The PDK used here is ASAP7 with modified .lib files: the timing, capacitance and power values were changed, while the .lef, .gds and wire RC files are unchanged. All results below are for the modified .lib, and differ from what the original PDK gives.

File: src/rtl/alu_arbiter.sv
// Two-requester arbiter in front of a single combinational ALU.
// One operation in flight at a time: grant, execute for one cycle, hold the result until consumed.
module alu_arbiter #(
    parameter int RR_MODE = 1
) (
    input  logic         clk,
    input  logic         rst_n,
    input  logic         req_valid0,
    input  logic         req_valid1,
    input  logic [2:0]   req_op0,
    input  logic [2:0]   req_op1,
    input  logic [7:0]   req_a0,
    input  logic [7:0]   req_b0,
    input  logic [7:0]   req_a1,
    input  logic [7:0]   req_b1,
    input  logic         req_cin0,
    input  logic         req_cin1,
    output logic         req_ready0,
    output logic         req_ready1,
    output logic         rsp_valid0,
    output logic         rsp_valid1,
    input  logic         rsp_ready0,
    input  logic         rsp_ready1,
    output logic [8:0]   rsp_data,
    output logic [120:1] alu_oper,
    output logic [7:0]   alu_a,
    output logic [7:0]   alu_b,
    output logic         alu_cin,
    input  logic [7:0]   alu_sum,
    input  logic         alu_cout,
    output logic         busy,
    output logic         owner
);

    // state | meaning
    // IDLE  | waiting for a request; grant happens combinationally here
    // EXEC  | latched operands drive the ALU; result captured at cycle end
    // RESP  | result held for the owner until its rsp_ready
    typedef enum logic [1:0] {IDLE, EXEC, RESP} state_t;

    state_t      state, state_nxt;
    logic        grant_any;
    logic        grant_idx;
    logic        owner_q;
    logic        last_q;
    logic [2:0]  op_q;
    logic [7:0]  a_q;
    logic [7:0]  b_q;
    logic        cin_q;
    logic [8:0]  rsp_data_q;

    function automatic logic [119:0] op_name(input logic [2:0] op);
        logic [119:0] name;
        name = '0;
        case (op)
            3'd0: name = {96'd0, "and"};
            3'd1: name = {56'd0, "subtract"};
            3'd2: name = {40'd0, "subtract_a"};
            3'd3: name = {80'd0, "or_ab"};
            3'd4: name = {72'd0, "and_ab"};
            3'd5: name = {72'd0, "not_ab"};
            3'd6: name = {88'd0, "exor"};
            3'd7: name = {80'd0, "exnor"};
            default: name = {96'd0, "and"};
        endcase
        return name;
    endfunction

    always_comb begin
        state_nxt = state;
        grant_any = 1'b0;
        grant_idx = owner_q;
        case (state)
            IDLE: begin
                if (req_valid0 || req_valid1) begin
                    grant_any = 1'b1;
                    state_nxt = EXEC;
                    if (req_valid0 && req_valid1) begin
                        if (RR_MODE != 0) grant_idx = ~last_q;
                        else              grant_idx = 1'b0;
                    end else begin
                        grant_idx = req_valid1;
                    end
                end
            end
            EXEC: state_nxt = RESP;
            RESP: begin
                if (owner_q ? rsp_ready1 : rsp_ready0) state_nxt = IDLE;
            end
            default: state_nxt = IDLE;
        endcase
    end

    always_ff @(posedge clk or negedge rst_n) begin
        if (!rst_n) begin
            state      <= IDLE;
            owner_q    <= 1'b0;
            last_q     <= 1'b1;
            op_q       <= 3'd0;
            a_q        <= 8'd0;
            b_q        <= 8'd0;
            cin_q      <= 1'b0;
            rsp_data_q <= 9'd0;
        end else begin
            state <= state_nxt;
            if (grant_any) begin
                owner_q <= grant_idx;
                last_q  <= grant_idx;
                if (grant_idx) begin
                    op_q  <= req_op1;
                    a_q   <= req_a1;
                    b_q   <= req_b1;
                    cin_q <= req_cin1;
                end else begin
                    op_q  <= req_op0;
                    a_q   <= req_a0;
                    b_q   <= req_b0;
                    cin_q <= req_cin0;
                end
            end
            if (state == EXEC) rsp_data_q <= {alu_cout, alu_sum};
        end
    end

    // Gated by rst_n so a held request cannot show ready while reset is asserted.
    assign req_ready0 = rst_n && grant_any && !grant_idx;
    assign req_ready1 = rst_n && grant_any &&  grant_idx;
    assign rsp_valid0 = (state == RESP) && !owner_q;
    assign rsp_valid1 = (state == RESP) &&  owner_q;
    assign rsp_data   = rsp_data_q;
    assign alu_oper   = op_name(op_q);
    assign alu_a      = a_q;
    assign alu_b      = b_q;
    assign alu_cin    = cin_q;
    assign busy       = (state != IDLE);
    assign owner      = owner_q;

endmodule

File: config.mk
export PLATFORM = asap7
export DESIGN_NAME = alu_arbiter
export DESIGN_NICKNAME = d
export VERILOG_FILES = /design/src/rtl/alu_arbiter.sv
export SDC_FILE = /design/constraint.sdc
export NUM_CORES = 1
export LEC_CHECK = 0
export ABC_AREA = 1
export BC_NLDM_LIB_FILES = /design/modified/asap7sc7p5t_AO_RVT_FF_nldm_211120.lib /design/modified/asap7sc7p5t_INVBUF_RVT_FF_nldm_220122.lib /design/modified/asap7sc7p5t_OA_RVT_FF_nldm_211120.lib /design/modified/asap7sc7p5t_SIMPLE_RVT_FF_nldm_211120.lib /design/modified/asap7sc7p5t_SEQ_RVT_FF_nldm_220123.lib
export BUFFER_PORTS_ARGS = -buffer_cell BUFx2_ASAP7_75t_R
export CORE_MARGIN = 1
export CORE_UTILIZATION = 44
export CORNER = BC
export CTS_BUF_LIST = BUFx4_ASAP7_75t_R BUFx8_ASAP7_75t_R BUFx16f_ASAP7_75t_R
export DETAILED_ROUTE_END_ITERATION = 6
export PLACE_DENSITY = 0.86
export REMOVE_ABC_BUFFERS = 1
export SYNTH_ARGS = -nofsm -noshare
export SYNTH_HDL_FRONTEND = slang
export SYNTH_SLANG_ARGS = --single-unit
File: constraint.sdc
# times in ps, capacitances in fF
create_clock -name clk -period 134 [get_ports clk]
set_input_delay 6.7 -clock clk [delete_from_list [all_inputs] [get_ports clk]]
set_output_delay 6.7 -clock clk [all_outputs]
set_load 5 [all_outputs]
File: asap7_excerpts/config.mk
# Excerpt of asap7/config.mk
# The design's config.mk overrides what is set with ?=.
export DONT_USE_CELLS          = *x1p*_ASAP7* *xp*_ASAP7*
export DONT_USE_CELLS          += SDF* ICG*
export IO_PLACER_H             ?= M4
export IO_PLACER_V             ?= M5
export MIN_ROUTING_LAYER       ?= M2
export MIN_CLK_ROUTING_LAYER   ?= M4
export MAX_ROUTING_LAYER       ?= M7
File: asap7_excerpts/tech.lef
# Excerpt of asap7/lef/asap7_tech_1x_201209.lef
LAYER M1
  TYPE ROUTING ;
  DIRECTION VERTICAL ;
  PITCH 0.036 ;
  WIDTH 0.018 ;
END M1
LAYER M2
  TYPE ROUTING ;
  DIRECTION HORIZONTAL ;
  WIDTH 0.018 ;
  PITCH 0.045 0.036 ;
END M2
LAYER M3
  TYPE ROUTING ;
  DIRECTION VERTICAL ;
  PITCH 0.036 ;
  WIDTH 0.018 ;
END M3
LAYER M4
  TYPE ROUTING ;
  DIRECTION HORIZONTAL ;
  PITCH 0.048 ;
  WIDTH 0.024 ;
END M4
LAYER M5
  TYPE ROUTING ;
  DIRECTION VERTICAL ;
  PITCH 0.048 ;
  WIDTH 0.024 ;
END M5
LAYER M6
  TYPE ROUTING ;
  DIRECTION HORIZONTAL ;
  PITCH 0.064 ;
  WIDTH 0.032 ;
END M6
LAYER M7
  TYPE ROUTING ;
  DIRECTION VERTICAL ;
  PITCH 0.064 ;
  WIDTH 0.032 ;
  TYPE ROUTING ;
  DIRECTION VERTICAL ;
END M7
# Excerpt of asap7/lef/asap7sc7p5t_28_R_1x_220121a.lef
SITE asap7sc7p5t
  CLASS CORE ;
  SIZE 0.054 BY 0.270 ;
END asap7sc7p5t
File: asap7_excerpts/setRC.tcl
# Excerpt of asap7/setRC.tcl
# Resistance in kohm and capacitance in fF, per um of wire. Final timing uses extracted values instead.
set_layer_rc -layer M2 -resistance 4.62311E-02 -capacitance 1.84542E-01
set_layer_rc -layer M3 -resistance 3.63251E-02 -capacitance 1.53955E-01
set_layer_rc -layer M4 -resistance 2.03083E-02 -capacitance 1.89434E-01
set_layer_rc -layer M5 -resistance 1.93005E-02 -capacitance 1.71593E-01
set_layer_rc -layer M6 -resistance 1.18619E-02 -capacitance 1.76146E-01
set_layer_rc -layer M7 -resistance 1.25311E-02 -capacitance 1.47030E-01
set_wire_rc -signal -resistance 3.23151E-02 -capacitance 1.73323E-01
set_wire_rc -clock -resistance 5.13971E-02 -capacitance 1.44549E-01
File: asap7_excerpts/modified/cells.lib
/* modified .lib: these are not the original PDK's values */
/* Excerpt of the modified library that the flow read. Cells: for some kinds of gate, the type with
   the most instances after synthesis of the first run. Some cells of the worst setup path after
   synthesis of the first run are included. Delay tables are given for some arcs of that path, cut
   to the rows and columns near its slews and loads. Of an arc's conditions, only those that set its
   delay on the path are kept. Further tables are examples, with their first few index points only.
   Units and nominal conditions, the same in each file, are given once. Everything else is left out.
   */
/* /design/modified/asap7sc7p5t_AO_RVT_FF_nldm_211120.lib (modified) */
library (asap7sc7p5t_AO_RVT_FF_nldm_211120) {
  delay_model : table_lookup;
  capacitive_load_unit (1,ff);
  leakage_power_unit : "1pW";
  time_unit : "1ps";
  voltage_unit : "1V";
  nom_voltage : 0.77;
  lu_table_template (delay_template_7x7_x1) {
    variable_1 : input_net_transition;
    variable_2 : total_output_net_capacitance;
  }
  cell (AO21x2_ASAP7_75t_R) {
    area : 0.10206;
    pin (Y) {
      direction : output;
      function : "(A1 * A2) + (B)";
      max_capacitance : 92.16;
      timing () {
        related_pin : "B";
        timing_sense : positive_unate;
        timing_type : combinational;
        when : "(!A1 * A2)";
        cell_rise (delay_template_7x7_x1) {
          index_1 ("5, 10, 20, 40");
          index_2 ("2.88, 5.76");
          values ( \
            "10.7051, 13.788", \
            "11.8996, 14.9846", \
            "13.8816, 16.9764", \
            "16.5919, 19.7272" \
          );
        }
      }
    }
    pin (A1) {
      direction : input;
      capacitance : 0.508101;
    }
    pin (A2) {
      direction : input;
      capacitance : 0.521158;
    }
    pin (B) {
      direction : input;
      capacitance : 0.521365;
    }
  }
  cell (AOI21x1_ASAP7_75t_R) {
    area : 0.11664;
    leakage_power () {
      value : 145.427;
    }
    pin (Y) {
      direction : output;
      function : "(!A1 * !B) + (!A2 * !B)";
      max_capacitance : 23.04;
    }
    pin (A1) {
      direction : input;
      capacitance : 1.01663;
    }
    pin (A2) {
      direction : input;
      capacitance : 0.893611;
    }
    pin (B) {
      direction : input;
      capacitance : 1.01813;
    }
  }
}
/* /design/modified/asap7sc7p5t_INVBUF_RVT_FF_nldm_220122.lib (modified) */
library (asap7sc7p5t_INVBUF_RVT_FF_nldm_211120) {
  lu_table_template (delay_template_7x7_x1) {
    variable_1 : input_net_transition;
    variable_2 : total_output_net_capacitance;
  }
  power_lut_template (power_template_7x7_x1) {
    variable_1 : input_transition_time;
    variable_2 : total_output_net_capacitance;
  }
  cell (BUFx2_ASAP7_75t_R) {
    area : 0.0729;
    leakage_power () {
      value : 113.072;
    }
    pin (Y) {
      direction : output;
      function : "A";
      max_capacitance : 92.16;
      internal_power () {
        related_pin : "A";
        rise_power (power_template_7x7_x1) {
          index_1 ("5, 10");
          index_2 ("1.44, 2.88");
          values ( \
            "0.33796, 0.353383", \
            "0.327844, 0.341274" \
          );
        }
      }
    }
    pin (A) {
      direction : input;
      capacitance : 0.634746;
    }
  }
  cell (BUFx3_ASAP7_75t_R) {
    area : 0.08748;
    pin (Y) {
      direction : output;
      function : "A";
      max_capacitance : 92.16;
      timing () {
        related_pin : "A";
        timing_sense : positive_unate;
        timing_type : combinational;
        cell_rise (delay_template_7x7_x1) {
          index_1 ("5, 10");
          index_2 ("5.76, 11.52");
          values ( \
            "9.86279, 13.1048", \
            "10.7753, 14.0126" \
          );
        }
      }
    }
    pin (A) {
      direction : input;
      capacitance : 0.762864;
    }
  }
  cell (INVx1_ASAP7_75t_R) {
    area : 0.04374;
    leakage_power () {
      value : 41.4226;
    }
    pin (Y) {
      direction : output;
      function : "!A";
      max_capacitance : 46.08;
      timing () {
        related_pin : "A";
        timing_sense : negative_unate;
        timing_type : combinational;
        cell_rise (delay_template_7x7_x1) {
          index_1 ("20, 40");
          index_2 ("1.44, 2.88, 5.76");
          values ( \
            "7.97267, 11.0913, 16.3378", \
            "10.6165, 14.7941, 21.1199" \
          );
        }
      }
    }
    pin (A) {
      direction : input;
      capacitance : 0.540136;
    }
  }
}
/* /design/modified/asap7sc7p5t_OA_RVT_FF_nldm_211120.lib (modified) */
library (asap7sc7p5t_OA_RVT_FF_nldm_211120) {
  lu_table_template (delay_template_7x7_x1) {
    variable_1 : input_net_transition;
    variable_2 : total_output_net_capacitance;
  }
  power_lut_template (power_template_7x7_x1) {
    variable_1 : input_transition_time;
    variable_2 : total_output_net_capacitance;
  }
  cell (OAI21x1_ASAP7_75t_R) {
    area : 0.11664;
    leakage_power () {
      value : 102.564;
    }
    pin (Y) {
      direction : output;
      function : "(!A1 * !A2) + (!B)";
      max_capacitance : 46.08;
      timing () {
        related_pin : "A1";
        timing_sense : negative_unate;
        timing_type : combinational;
        cell_rise (delay_template_7x7_x1) {
          index_1 ("5, 10");
          index_2 ("0.72, 1.44, 2.88");
          values ( \
            "5.9468, 7.44123, 10.3327", \
            "7.12103, 8.59201, 11.4923" \
          );
        }
      }
      internal_power () {
        related_pin : "B";
        when : "(!A1 * A2)";
        rise_power (power_template_7x7_x1) {
          index_1 ("5, 10");
          index_2 ("0.72, 1.44");
          values ( \
            "0.63663, 0.64894", \
            "0.621882, 0.62931" \
          );
        }
      }
    }
    pin (A1) {
      direction : input;
      capacitance : 1.21443;
    }
    pin (A2) {
      direction : input;
      capacitance : 1.05734;
    }
    pin (B) {
      direction : input;
      capacitance : 1.35131;
    }
  }
}
/* /design/modified/asap7sc7p5t_SIMPLE_RVT_FF_nldm_211120.lib (modified) */
library (asap7sc7p5t_SIMPLE_RVT_FF_nldm_250407) {
  lu_table_template (delay_template_7x7) {
    variable_1 : input_net_transition;
    variable_2 : total_output_net_capacitance;
  }
  cell (AND3x1_ASAP7_75t_R) {
    area : 0.08748;
    cell_leakage_power : 115.423;
    leakage_power () {
      value : 115.423;
    }
    pin (Y) {
      direction : output;
      function : "(A * B * C)";
      max_capacitance : 46.08;
      timing () {
        related_pin : "A";
        timing_sense : positive_unate;
        timing_type : combinational;
        cell_rise (delay_template_7x7) {
          index_1 ("10, 20");
          index_2 ("0.72, 1.44, 2.88");
          values ( \
            "12.6383, 14.5301, 17.7735", \
            "14.488, 16.3897, 19.6434" \
          );
        }
      }
    }
    pin (A) {
      direction : input;
      capacitance : 0.516124;
    }
    pin (B) {
      direction : input;
      capacitance : 0.483833;
    }
    pin (C) {
      direction : input;
      capacitance : 0.509879;
    }
  }
  cell (NAND2x2_ASAP7_75t_R) {
    area : 0.1458;
    cell_leakage_power : 213.229;
    leakage_power () {
      value : 213.229;
    }
    pin (Y) {
      direction : output;
      function : "(!A) + (!B)";
      max_capacitance : 92.16;
      timing () {
        related_pin : "A";
        timing_sense : negative_unate;
        timing_type : combinational;
        cell_rise (delay_template_7x7) {
          index_1 ("5, 10");
          index_2 ("1.44, 2.88");
          values ( \
            "6.31583, 7.97029", \
            "7.66587, 9.33037" \
          );
        }
      }
    }
    pin (A) {
      direction : input;
      capacitance : 1.97314;
    }
    pin (B) {
      direction : input;
      capacitance : 2.08845;
    }
  }
  cell (NOR2x1_ASAP7_75t_R) {
    area : 0.08748;
    cell_leakage_power : 87.1585;
    leakage_power () {
      value : 87.1585;
    }
    pin (Y) {
      direction : output;
      function : "(!A * !B)";
      max_capacitance : 46.08;
      timing () {
        related_pin : "A";
        timing_sense : negative_unate;
        timing_type : combinational;
        cell_rise (delay_template_7x7) {
          index_1 ("5, 10");
          index_2 ("0.72, 1.44");
          values ( \
            "6.52121, 8.33682", \
            "7.69256, 9.56612" \
          );
        }
      }
    }
    pin (A) {
      direction : input;
      capacitance : 1.14391;
    }
    pin (B) {
      direction : input;
      capacitance : 1.1594;
    }
  }
  cell (OR2x2_ASAP7_75t_R) {
    area : 0.08748;
    cell_leakage_power : 111.071;
    leakage_power () {
      value : 111.071;
    }
    pin (Y) {
      direction : output;
      function : "(A) + (B)";
      max_capacitance : 92.16;
      timing () {
        related_pin : "B";
        timing_sense : positive_unate;
        timing_type : combinational;
        cell_rise (delay_template_7x7) {
          index_1 ("5, 10, 20, 40");
          index_2 ("1.44, 2.88");
          values ( \
            "9.7367, 11.4288", \
            "10.831, 12.5198", \
            "12.8299, 14.5168", \
            "15.6119, 17.3443" \
          );
        }
      }
    }
    pin (A) {
      direction : input;
      capacitance : 0.43633;
    }
    pin (B) {
      direction : input;
      capacitance : 0.434752;
    }
  }
  cell (TIEHIx1_ASAP7_75t_R) {
    area : 0.04374;
    cell_leakage_power : 1.63456;
    leakage_power () {
      value : 1.63456;
    }
    pin (H) {
      direction : output;
      function : "1";
    }
  }
}
/* /design/modified/asap7sc7p5t_SEQ_RVT_FF_nldm_220123.lib (modified) */
library (asap7sc7p5t_SEQ_RVT_FF_nldm_220123) {
  lu_table_template (delay_template_7x7) {
    variable_1 : input_net_transition;
    variable_2 : total_output_net_capacitance;
  }
  power_lut_template (passive_power_template_7x1) {
    variable_1 : input_transition_time;
  }
  cell (DFFASRHQNx1_ASAP7_75t_R) {
    area : 0.37908;
    leakage_power () {
      value : 242.152;
    }
    pin (QN) {
      direction : output;
      function : "IQN";
      max_capacitance : 46.08;
      timing () {
        related_pin : "CLK";
        timing_sense : non_unate;
        timing_type : rising_edge;
        cell_fall (delay_template_7x7) {
          index_1 ("5, 10, 20");
          index_2 ("2.88, 5.76");
          values ( \
            "40.6782, 49.0592", \
            "42.0162, 50.3947", \
            "44.4562, 52.8351" \
          );
        }
      }
    }
    pin (CLK) {
      direction : input;
      capacitance : 0.508184;
      internal_power () {
        when : "(!D * !RESETN * !SETN * !QN)";
        rise_power (passive_power_template_7x1) {
          index_1 ("5, 10, 20");
          values ( \
            "0.63555, 0.626354, 0.617447" \
          );
        }
      }
    }
    pin (D) {
      direction : input;
      capacitance : 0.629663;
    }
    pin (RESETN) {
      direction : input;
      capacitance : 0.810938;
    }
    pin (SETN) {
      direction : input;
      capacitance : 1.1761;
    }
    ff (IQN,IQNN) {
      clear : "!SETN";
      clocked_on : "CLK";
      next_state : "!D";
      preset : "!RESETN";
    }
  }
}
# results with the modified .lib
# --- Word level (Yosys, flattened, before mapping) ---
# Memories as Yosys holds them, arrays and structs flattened.
# Index checks and enable logic that the tools add are counted.
word_totals:
  reg_bits: 33
  romBits: 456
  input_bits: 55
  out_inout_bits: 152
  word_cells: 39
  n_memories: 1
mem_list:
  columns: ["name", "depth", "word_bits", "read_ports", "rd_clocked_by_memory_dff", "wr", "line_no", "text"]
  rows:
  - ["(no name shown)", 8, 57, 1, 0, 0, "55", "case (op)"]
classes:
  eq_ne: 4
  mux: 13
  bitwise_logic: 1
  reduce_logical: 12
op_table:
  columns: ["operator", "count"]
  rows:
  - ["$mux 8", 2]
  - ["$mux 1", 7]
  - ["$logic_and 1x1->1", 6]
  - ["$pmux 2 s3", 1]
  - ["$mux 2", 2]
  - ["$ne 2x2->1 const B", 2]
  - ["$mux 3", 1]
  - ["$eq 2x1->1 const B", 1]
  - ["$eq 2x2->1 const B", 1]
  - ["$logic_not 1->1", 2]
  - ["$logic_not 2->1", 1]
  - ["$reduce_and 2->1", 1]
  - ["$reduce_bool 2->1", 1]
  - ["$logic_or 1x1->1", 1]
  - ["$not 1->1", 1]

# --- Longest topological paths before layout ---
# Gate-level depths: netlist of the first run.
depth:
  word_depth: 6
  mapped_depth: 8
  ltp_nobuf: 5

# --- Least setup slack after synthesis of the first run ---
# No wires, ideal clock.
synth_path:
  kind: "flip-flop to output port"
  start: "register op_q[0]"
  end: "output alu_oper[47] in the netlist's numbering"
  arrival_ps: 135.8
  t_required_ps: 127.3
  slack_ps: -8.5
  stages_incl_launch_ff: 8
  n_path_buf: 3
  path_cell_list: "DFFASRHQNx1 > INVx1 > AND3x1 > BUFx2 > OR2x2 > BUFx3 > AO21x2 > BUFx2"
synth_via:
  elab_chain_len: 1
synth_lines:
  columns: ["element", "line_no", "text"]
  rows:
  - ["from (decl)", "46", "logic [2:0] op_q;"]
  - ["from (signal assigned)", "110", "op_q <= req_op1;"]
  - ["from (signal assigned)", "115", "op_q <= req_op0;"]
  - ["$mem_v2 8x57", null, null]
  - ["to (decl)", "25", "output logic [120:1] alu_oper,"]
# Every way passes these cells.

# --- Worst setup path in the final report of the first run ---
layout_path:
  start: "register state[0]"
  end: "register cin_q (netlist: alu_cin)"
layout_via:
  elab_chain_len: 3
  word_cells_on_any_way: 4
layout_lines:
  columns: ["element", "line_no", "text"]
  rows:
  - ["from (decl)", "41", "state_t state, state_nxt;"]
  - ["from (signal assigned)", "105", "state <= state_nxt;"]
  - ["$logic_not 2->1 (*)", "73", "case (state)"]
  - ["$mux 1", "73", null]
  - ["$mux 1", "109", "if (grant_idx) begin"]
  - ["to (signal assigned)", "113", "cin_q <= req_cin1;"]
  - ["to (signal assigned)", "118", "cin_q <= req_cin0;"]
  - ["to (decl)", "49", "logic cin_q;"]
# Mark *: on every way between the ends. The rest lies on a longest branch, timed or not.
# A chain may end at the register's enable or synchronous reset.

# --- Cells and area after synthesis of the first run, for the excerpt's cell types ---
synth_cells_by_type:
  columns: ["cell", "count", "total_area_um2"]
  rows:
  - ["BUFx2", 104, 7.582]
  - ["OAI21x1", 43, 5.016]
  - ["INVx1", 36, 1.575]
  - ["DFFASRHQNx1", 33, 12.510]
  - ["NAND2x2", 22, 3.208]
  - ["AOI21x1", 21, 2.449]
  - ["AND3x1", 18, 1.575]
  - ["NOR2x1", 6, 0.525]
  - ["AO21x2", 2, 0.204]
  - ["BUFx3", 2, 0.175]
  - ["OR2x2", 1, 0.087]
  - ["TIEHIx1", 1, 0.044]
  - ["types not in the excerpt (11)", 39, 3.966]
  - ["total", 328, 38.914]

# --- Slew, load and delay along the worst setup path after synthesis of the first run ---
# No wires, ideal clock.
synth_launch:
  kind: "flip-flop to output port"
  launch_clock_arrival_ps: 0.0
synth_arcs:
  columns: ["cell", "arc", "edge_in_out", "input_transition_ps", "load_fF", "arc_delay_ps"]
  rows:
  - ["DFFASRHQNx1", "CLK -> QN", "rise -> fall", 0.0, 3.62, 41.5]
  - ["INVx1", "A -> Y", "fall -> rise", 26.4, 4.00, 14.5]
  - ["AND3x1", "A -> Y", "rise -> rise", 20.0, 0.63, 14.3]
  - ["BUFx2", "A -> Y", "rise -> rise", 6.6, 7.85, 13.8]
  - ["OR2x2", "B -> Y", "rise -> rise", 15.9, 0.76, 11.2]
  - ["BUFx3", "A -> Y", "rise -> rise", 4.5, 9.84, 12.1]
  - ["AO21x2", "B -> Y", "rise -> rise", 13.8, 5.63, 15.6]
  - ["BUFx2", "A -> Y", "rise -> rise", 15.7, 5.00, 13.0]
synth_capture:
  arrival_ps: 135.8
  t_required_ps: 127.3
  slack_ps: -8.5

# results with the modified .lib
==> metrics.txt, run 1 <==
share of layout cells above drive strength 1=53.6%; most common cell after layout, fill and taps aside=BUFx2; initial core utilization=45.4%; total congestion overflow=0; Final setup viols=8; Mapped Area=38.9 sq um; worst-path fanout max=20; crit path capture type=register; slowest CP cell=DFFASRHQNx1; final core utilization=67.9%; Setup CP Type=register to register; max-cap violation count=0; register area share after synthesis=32.1%; Longest Clk Path Bufs=2; Worst path most repeated cell=NAND2x2; Worst Path Required=147 ps; multi-input logic area=16.1 sq um; GR peak layer=M3; Setup TNS=-10.1 ps; Area Overhead vs Synth=49.7%; DR WL M3=533 microns; Die H=11.4 microns; fin nets=645; largest net degree at the start of global routing=34; Yosys reg bits=33; Leak=40.1 nW; fmax=7360 MHz; WL final=1070 microns; status=finished with violations; Tot GR Track Use=9.72%; drt first pass iters=4; critical path data arrival time=149 ps; Placer Congestion=0.549; most frequent cells in the layout=BUFx2, TIELOx1, OAI21x1; cell family with the largest share of critical-path delay=flip-flops; Placeable Area=85.8 sq um; # clock sinks=33; Worst VDD drop=31.5 mV; RSZ-0062 raised after global routing=true; XOR/XNOR share of the synthesized area=0%; simple logic cell fraction of the synthesized area=16.4%; Max stage delay on crit path=42 ps; filler cell count=424; failing checks=setup timing; routed wl M4=125 microns; DRT M2 WL=324 microns; total number of vias=3574; Crit path buffers/inverters=3; wire per inst=1.62 microns; synth unique cells=23; antenna-violating nets left=0; adder-cell area share of the yosys netlist=0%; type of the worst min-delay path=primary input to asynchronous set/reset pin; Clock Tree Root=BUFx4; routing usage on M2=18.8%; crit start category=register; final instance area=58.2 sq um; IO Pins=207; largest family of logic cells by synthesized area=buffers and inverters; CTS tree=done; fin crit period=136 ps; Warnings, synthesis=1; # diodes=0; clock-pin transition on the worst setup and hold timing paths=9 ps; clk_skew=1.08 ps; post-synthesis compound-gate area fraction=24.2%; Final Cycle Share=101%; die area=130 sq um; Clock Latency Late Sink=24 ps; Starting DRT DRC Count=30; Post-Layout Cell Count=659; pwr dens=106000 nW/um^2; Post-Synthesis Cells=328; endpoints failing hold=0; vias in the first global route=3596; Rel. slew slack=80.4%; syn_area_per_cell=0.119 sq um; row count=34; Cells after DPL=540; dpl hpwl=786 microns; global-route wire length before repair=1660 microns; Post-DP Area=48.3 sq um; Slew Viols, Final=0; M4 Use GR=4.03%; DRC Markers=0; Num CTS Buffers=5; H-tree lvl count=2; I/O Buffers=143; worst slew pin tran=62.8 ps; M3 usage=19.9%; critical path, cell by cell=NAND2x2, NOR2x2, BUFx3, INVx6, NAND2x2, OAI21x1, BUFx2; chip width=11.4 microns; DR vias/cell=5.42; FF+latch area=12.5 sq um; setup ws final=-1.90 ps
## stage by stage
step                hold WS, ps  power (mW)  worst slack (ps)
finish                    0.255        6.18             -1.90
global route              0.652        6.31             -4.46
CTS                       0.424        5.96            -0.850
detailed placement         13.6        5.12              12.1
global placement           13.5        5.09              15.5
floorplan                 -15.7        3.80              -174
## power by group
part / leakage (nW) / switching [mW] / internal, mW
combinational: 34.3 / 2.34 / 2.16
clock: 0.953 / 0.129 / 0.240
sequential: 4.84 / 0.0656 / 1.25
## sequential cells by signal, summed over array words and instances (netlist names)
name	flops
state	2
alu_cin	1
alu_a	8
owner	1
op_q	3
alu_b	8
rsp_data	9
last_q	1
## per-layer routing
layer | share of wire (%) | up-vias
M1 | - | 1363
M7 | 0 | -
M2 | 30 | 1815
M6 | 0 | 0
M5 | 7.7 | 0
M4 | 12 | 102
M3 | 50 | 294
## worst reg2reg max path: stages (launching register included)
cell and delay (ps):
DFFASRHQNx1 42, NAND2x2 13, NOR2x2 11, BUFx3 10
INVx6 9, NAND2x2 26, OAI21x1 5, BUFx2 8
## cells in the mapped netlist
cell | number | area (sq um)
AOI21x1 | 21 | 2.45
INVx2 | 1 | 0.0583
AND3x1 | 18 | 1.57
BUFx12f | 2 | 0.525
BUFx2 | 104 | 7.58
BUFx4f | 1 | 0.117
AND2x2 | 3 | 0.262
TIEHIx1 | 1 | 0.0437
DFFASRHQNx1 | 33 | 12.5
AO21x1 | 20 | 1.75
INVx1 | 36 | 1.57
OR2x2 | 1 | 0.0875
AO21x2 | 2 | 0.204
BUFx6f | 2 | 0.292
INVx5 | 1 | 0.102
NOR2x2 | 2 | 0.292
NAND2x2 | 22 | 3.21
NOR2x1 | 6 | 0.525
TIELOx1 | 1 | 0.0437
BUFx3 | 2 | 0.175
OAI21x1 | 43 | 5.02
INVx4 | 1 | 0.0875
NAND2x1 | 5 | 0.437
## path summary, 6_finish.rpt
kind	start	slack, ps	depth (start not counted)	endpoint
setup / recovery	state[0]	-2	7	alu_cin
hold / removal	rst_n	0.3	3	state[1]
setup reg to reg	state[0]	-2	7	alu_cin
hold reg to reg	last_q	37	2	last_q
max in group asynchronous	rst_n	110	3	last_q
min in group clk	rsp_ready0	0.8	4	state[1]
## cell families (layout without fill, tap and decap cells)
logic type | Yosys count | count (layout)
other cells | 2 | 96
buf+inv | 150 | 319
compound gates | 86 | 86
simple gates | 57 | 57
flops | 33 | 33
## final cells by class
type / count / share of cell area [%]
clock buffers: 7 / 1.48
clock inverters: 1 / 0.125
inverters: 39 / 3.18
multi-input cells: 143 / 27.7
flip-flops and latches: 33 / 21.5
well taps: 68 / 3.40
tie cells: 96 / 7.21
repair buffers: 272 / 35.4
## what timing repair did
item | 4_1_cts | 5_1_grt
endpoints found under the setup margin | 17 | 22
setup buffers | 7 | 12
pin swaps | 3 | 1
hold buffers | 92 | 0
resized for setup | 12 | 8
hold endpoints to repair | 63 | 0
No activity file was read; power rests on OpenSTA's default activity.
==> inputs of run 2 (changes only) <==
--- a/config.mk
+++ b/config.mk
@@ -8,7 +8,7 @@
 export ABC_AREA = 1
 export BC_NLDM_LIB_FILES = /design/modified/asap7sc7p5t_AO_RVT_FF_nldm_211120.lib /design/modified/asap7sc7p5t_INVBUF_RVT_FF_nldm_220122.lib /design/modified/asap7sc7p5t_OA_RVT_FF_nldm_211120.lib /design/modified/asap7sc7p5t_SIMPLE_RVT_FF_nldm_211120.lib /design/modified/asap7sc7p5t_SEQ_RVT_FF_nldm_220123.lib
 export BUFFER_PORTS_ARGS = -buffer_cell BUFx2_ASAP7_75t_R
-export CORE_MARGIN = 1
+export CORE_MARGIN = 0.5
 export CORE_UTILIZATION = 44
 export CORNER = BC
 export CTS_BUF_LIST = BUFx4_ASAP7_75t_R BUFx8_ASAP7_75t_R BUFx16f_ASAP7_75t_R
# results with the modified .lib
==> run 2 against run 1 <==
Net effect:
- the run now ends clean
- register-to-register slack improved by 6 ps
- clock skew increased by 0.41 ps
- final cell count decreased by 0.91%
- combinational power decreased by 2%
- utilization decreased by 0.43 points
- critical path depth decreased by 1
- hold slack improved by 0.18 ps
==> metrics.txt, run 2 (synthesized netlist as in run 1, its figures left out) <==
type of the worst min-delay path=primary input to register; Clock Latency Late Sink=24 ps; Setup CP Type=register to output port; fin nets=639; final instance area=57.9 sq um; DRC Markers=0; drt first pass iters=2; final core utilization=67.5%; # clock sinks=33; DR WL M3=493 microns; pwr dens=103000 nW/um^2; share of layout cells above drive strength 1=52.3%; DRT M2 WL=287 microns; total congestion overflow=0; RR Endpoint=alu_b[0]; Hold Path Origin=rsp_ready1; Placer Congestion=0.574; critical path data arrival time=127 ps; Slew Viols, Final=0; endpoints failing hold=0; Starting DRT DRC Count=19; R2R Setup Slk=4 ps; slowest CP cell=DFFASRHQNx1; hold_ws=0.439 ps; crit start category=register; Die H=10.4 microns; most common cell after layout, fill and taps aside=BUFx2; crit path capture type=output port; Tot GR Track Use=10.8%; critical path, cell by cell=BUFx3, INVx4, AND3x1, OR2x6, AO21x2, BUFx6f; CTS tree=done; Num CTS Buffers=5; Top Layer Used=M5; die area=108 sq um; IO Pins=207; Worst Hold Path Cells=4; Longest Clk Path Bufs=2; # diodes=0; H-tree lvl count=2; Worst Path Required=127 ps; Area Overhead vs Synth=48.7%; routed wl M4=110 microns; antenna-violating nets left=0; clk_skew=1.48 ps; Post-Layout Cell Count=653; dpl hpwl=662 microns; global-route wire length before repair=1540 microns; fin crit period=134 ps; RR Startpoint=state[1]; clock-pin transition on the worst setup and hold timing paths=9 ps; most frequent cells in the layout=BUFx2, TIELOx1, OAI21x1; Largest register FFs=9; R2R cell count=7; vias in the first global route=3643; Final Cycle Share=99.7%; Worst VDD drop=35.6 mV; Cells after DPL=538; DR vias/cell=5.35; status=complete, no violations; RSZ-0062 raised after global routing=true; wire per inst=1.47 microns; Overall Power=5.97 mW; initial core utilization=45.4%; Rel. slew slack=87.0%; worst-path fanout max=10; Hold Path Sink=state[1]; I/O Buffers=143; WL final=959 microns; chip width=10.4 microns; largest net degree at the start of global routing=29; Max stage delay on crit path=34 ps; max-cap violation count=0; row count=34; Leak=39.5 nW; worst slew pin tran=41.5 ps; filler cell count=447; Post-DP Area=48.4 sq um; total number of vias=3495; fmax=7480 MHz; Clock Tree Root=BUFx4; Final setup viols=0; Placeable Area=85.8 sq um
## run 2: cell count changes in the layout (fill, tap and decap cells not counted), moves of 2 or more
cell	previous run	this run
BUFx6f	2	7
NOR2x1	3	6
BUFx3	40	22
BUFx8	2	0
BUFx2	228	233
INVx1	35	38
NOR2x2	5	2
## run 2: worst max-delay path by stage
stage | to | depth (start not counted) | slack [ps] | start
final | alu_oper[46] | 6 | 0.3 | op_q[1]
after global routing | alu_oper[10] | 6 | -4 | op_q[2]
after CTS | alu_oper[46] | 5 | -0.5 | op_q[2]
after detailed placement | req_ready1 | 5 | 14 | state[1]
after global placement | req_ready0 | 5 | 15 | state[1]
after floorplan | alu_oper[46] | 4 | -174 | op_q[1]
## run 2: worst max-delay path: cells and delay by family, from the launching register on
| family | cells | cell delay [ps] |
|---|---|---|
| buffers and inverters | 3 | 25 |
| and+or+nand+nor | 2 | 26 |
| DFF | 1 | 34 |
| AOI/OAI and AO/OA | 1 | 16 |
## run 2: layer usage
metal	track usage, %	vias up
M2	19.2	1733
M3	24.0	307
M6	0	0
M1	-	1351
M4	4.59	104
M5	4.38	0
M7	0	-
## run 2: area by class of cell
class	count	area [sq um]	share of cell area [%]
Timing Repair Buffer	266	20.5	35.4
Multi-Input combinational cell	143	16.0	27.7
Sequential cell	33	12.5	21.6
Tie cell	96	4.20	7.25
Inverter	39	2.07	3.58
Tap cell	68	1.98	3.43
Clock buffer	5	0.510	0.882
Clock inverter	3	0.131	0.227
## run 2: power by group
group	internal [mW]	switching (mW)	leakage [nW]	total, mW
sequential	1.25	0.0639	4.84	1.31
combinational	2.10	2.30	34.1	4.40
clock	0.143	0.120	0.557	0.263
## run 2: metrics by stage
| step | worst slack [ps] | TNS (ps) |
|---|---|---|
| floorplan | -174 | -3975 |
| finish | 0.349 | 0 |
| CTS | -0.520 | -0.943 |
| global placement | 15.5 | 0 |
| global route | -3.63 | -20.0 |
| detailed placement | 13.6 | 0 |
## run 2: timing repair
item                                   in CTS  in global routing
setup buffers                               6                  6
endpoints found under the hold margin      62                  0
setup endpoints to repair                  12                 29
cloned                                      0                  1
hold buffers                               94                  0
gates resized for setup                     9                 14
pin swaps                                   2                  5
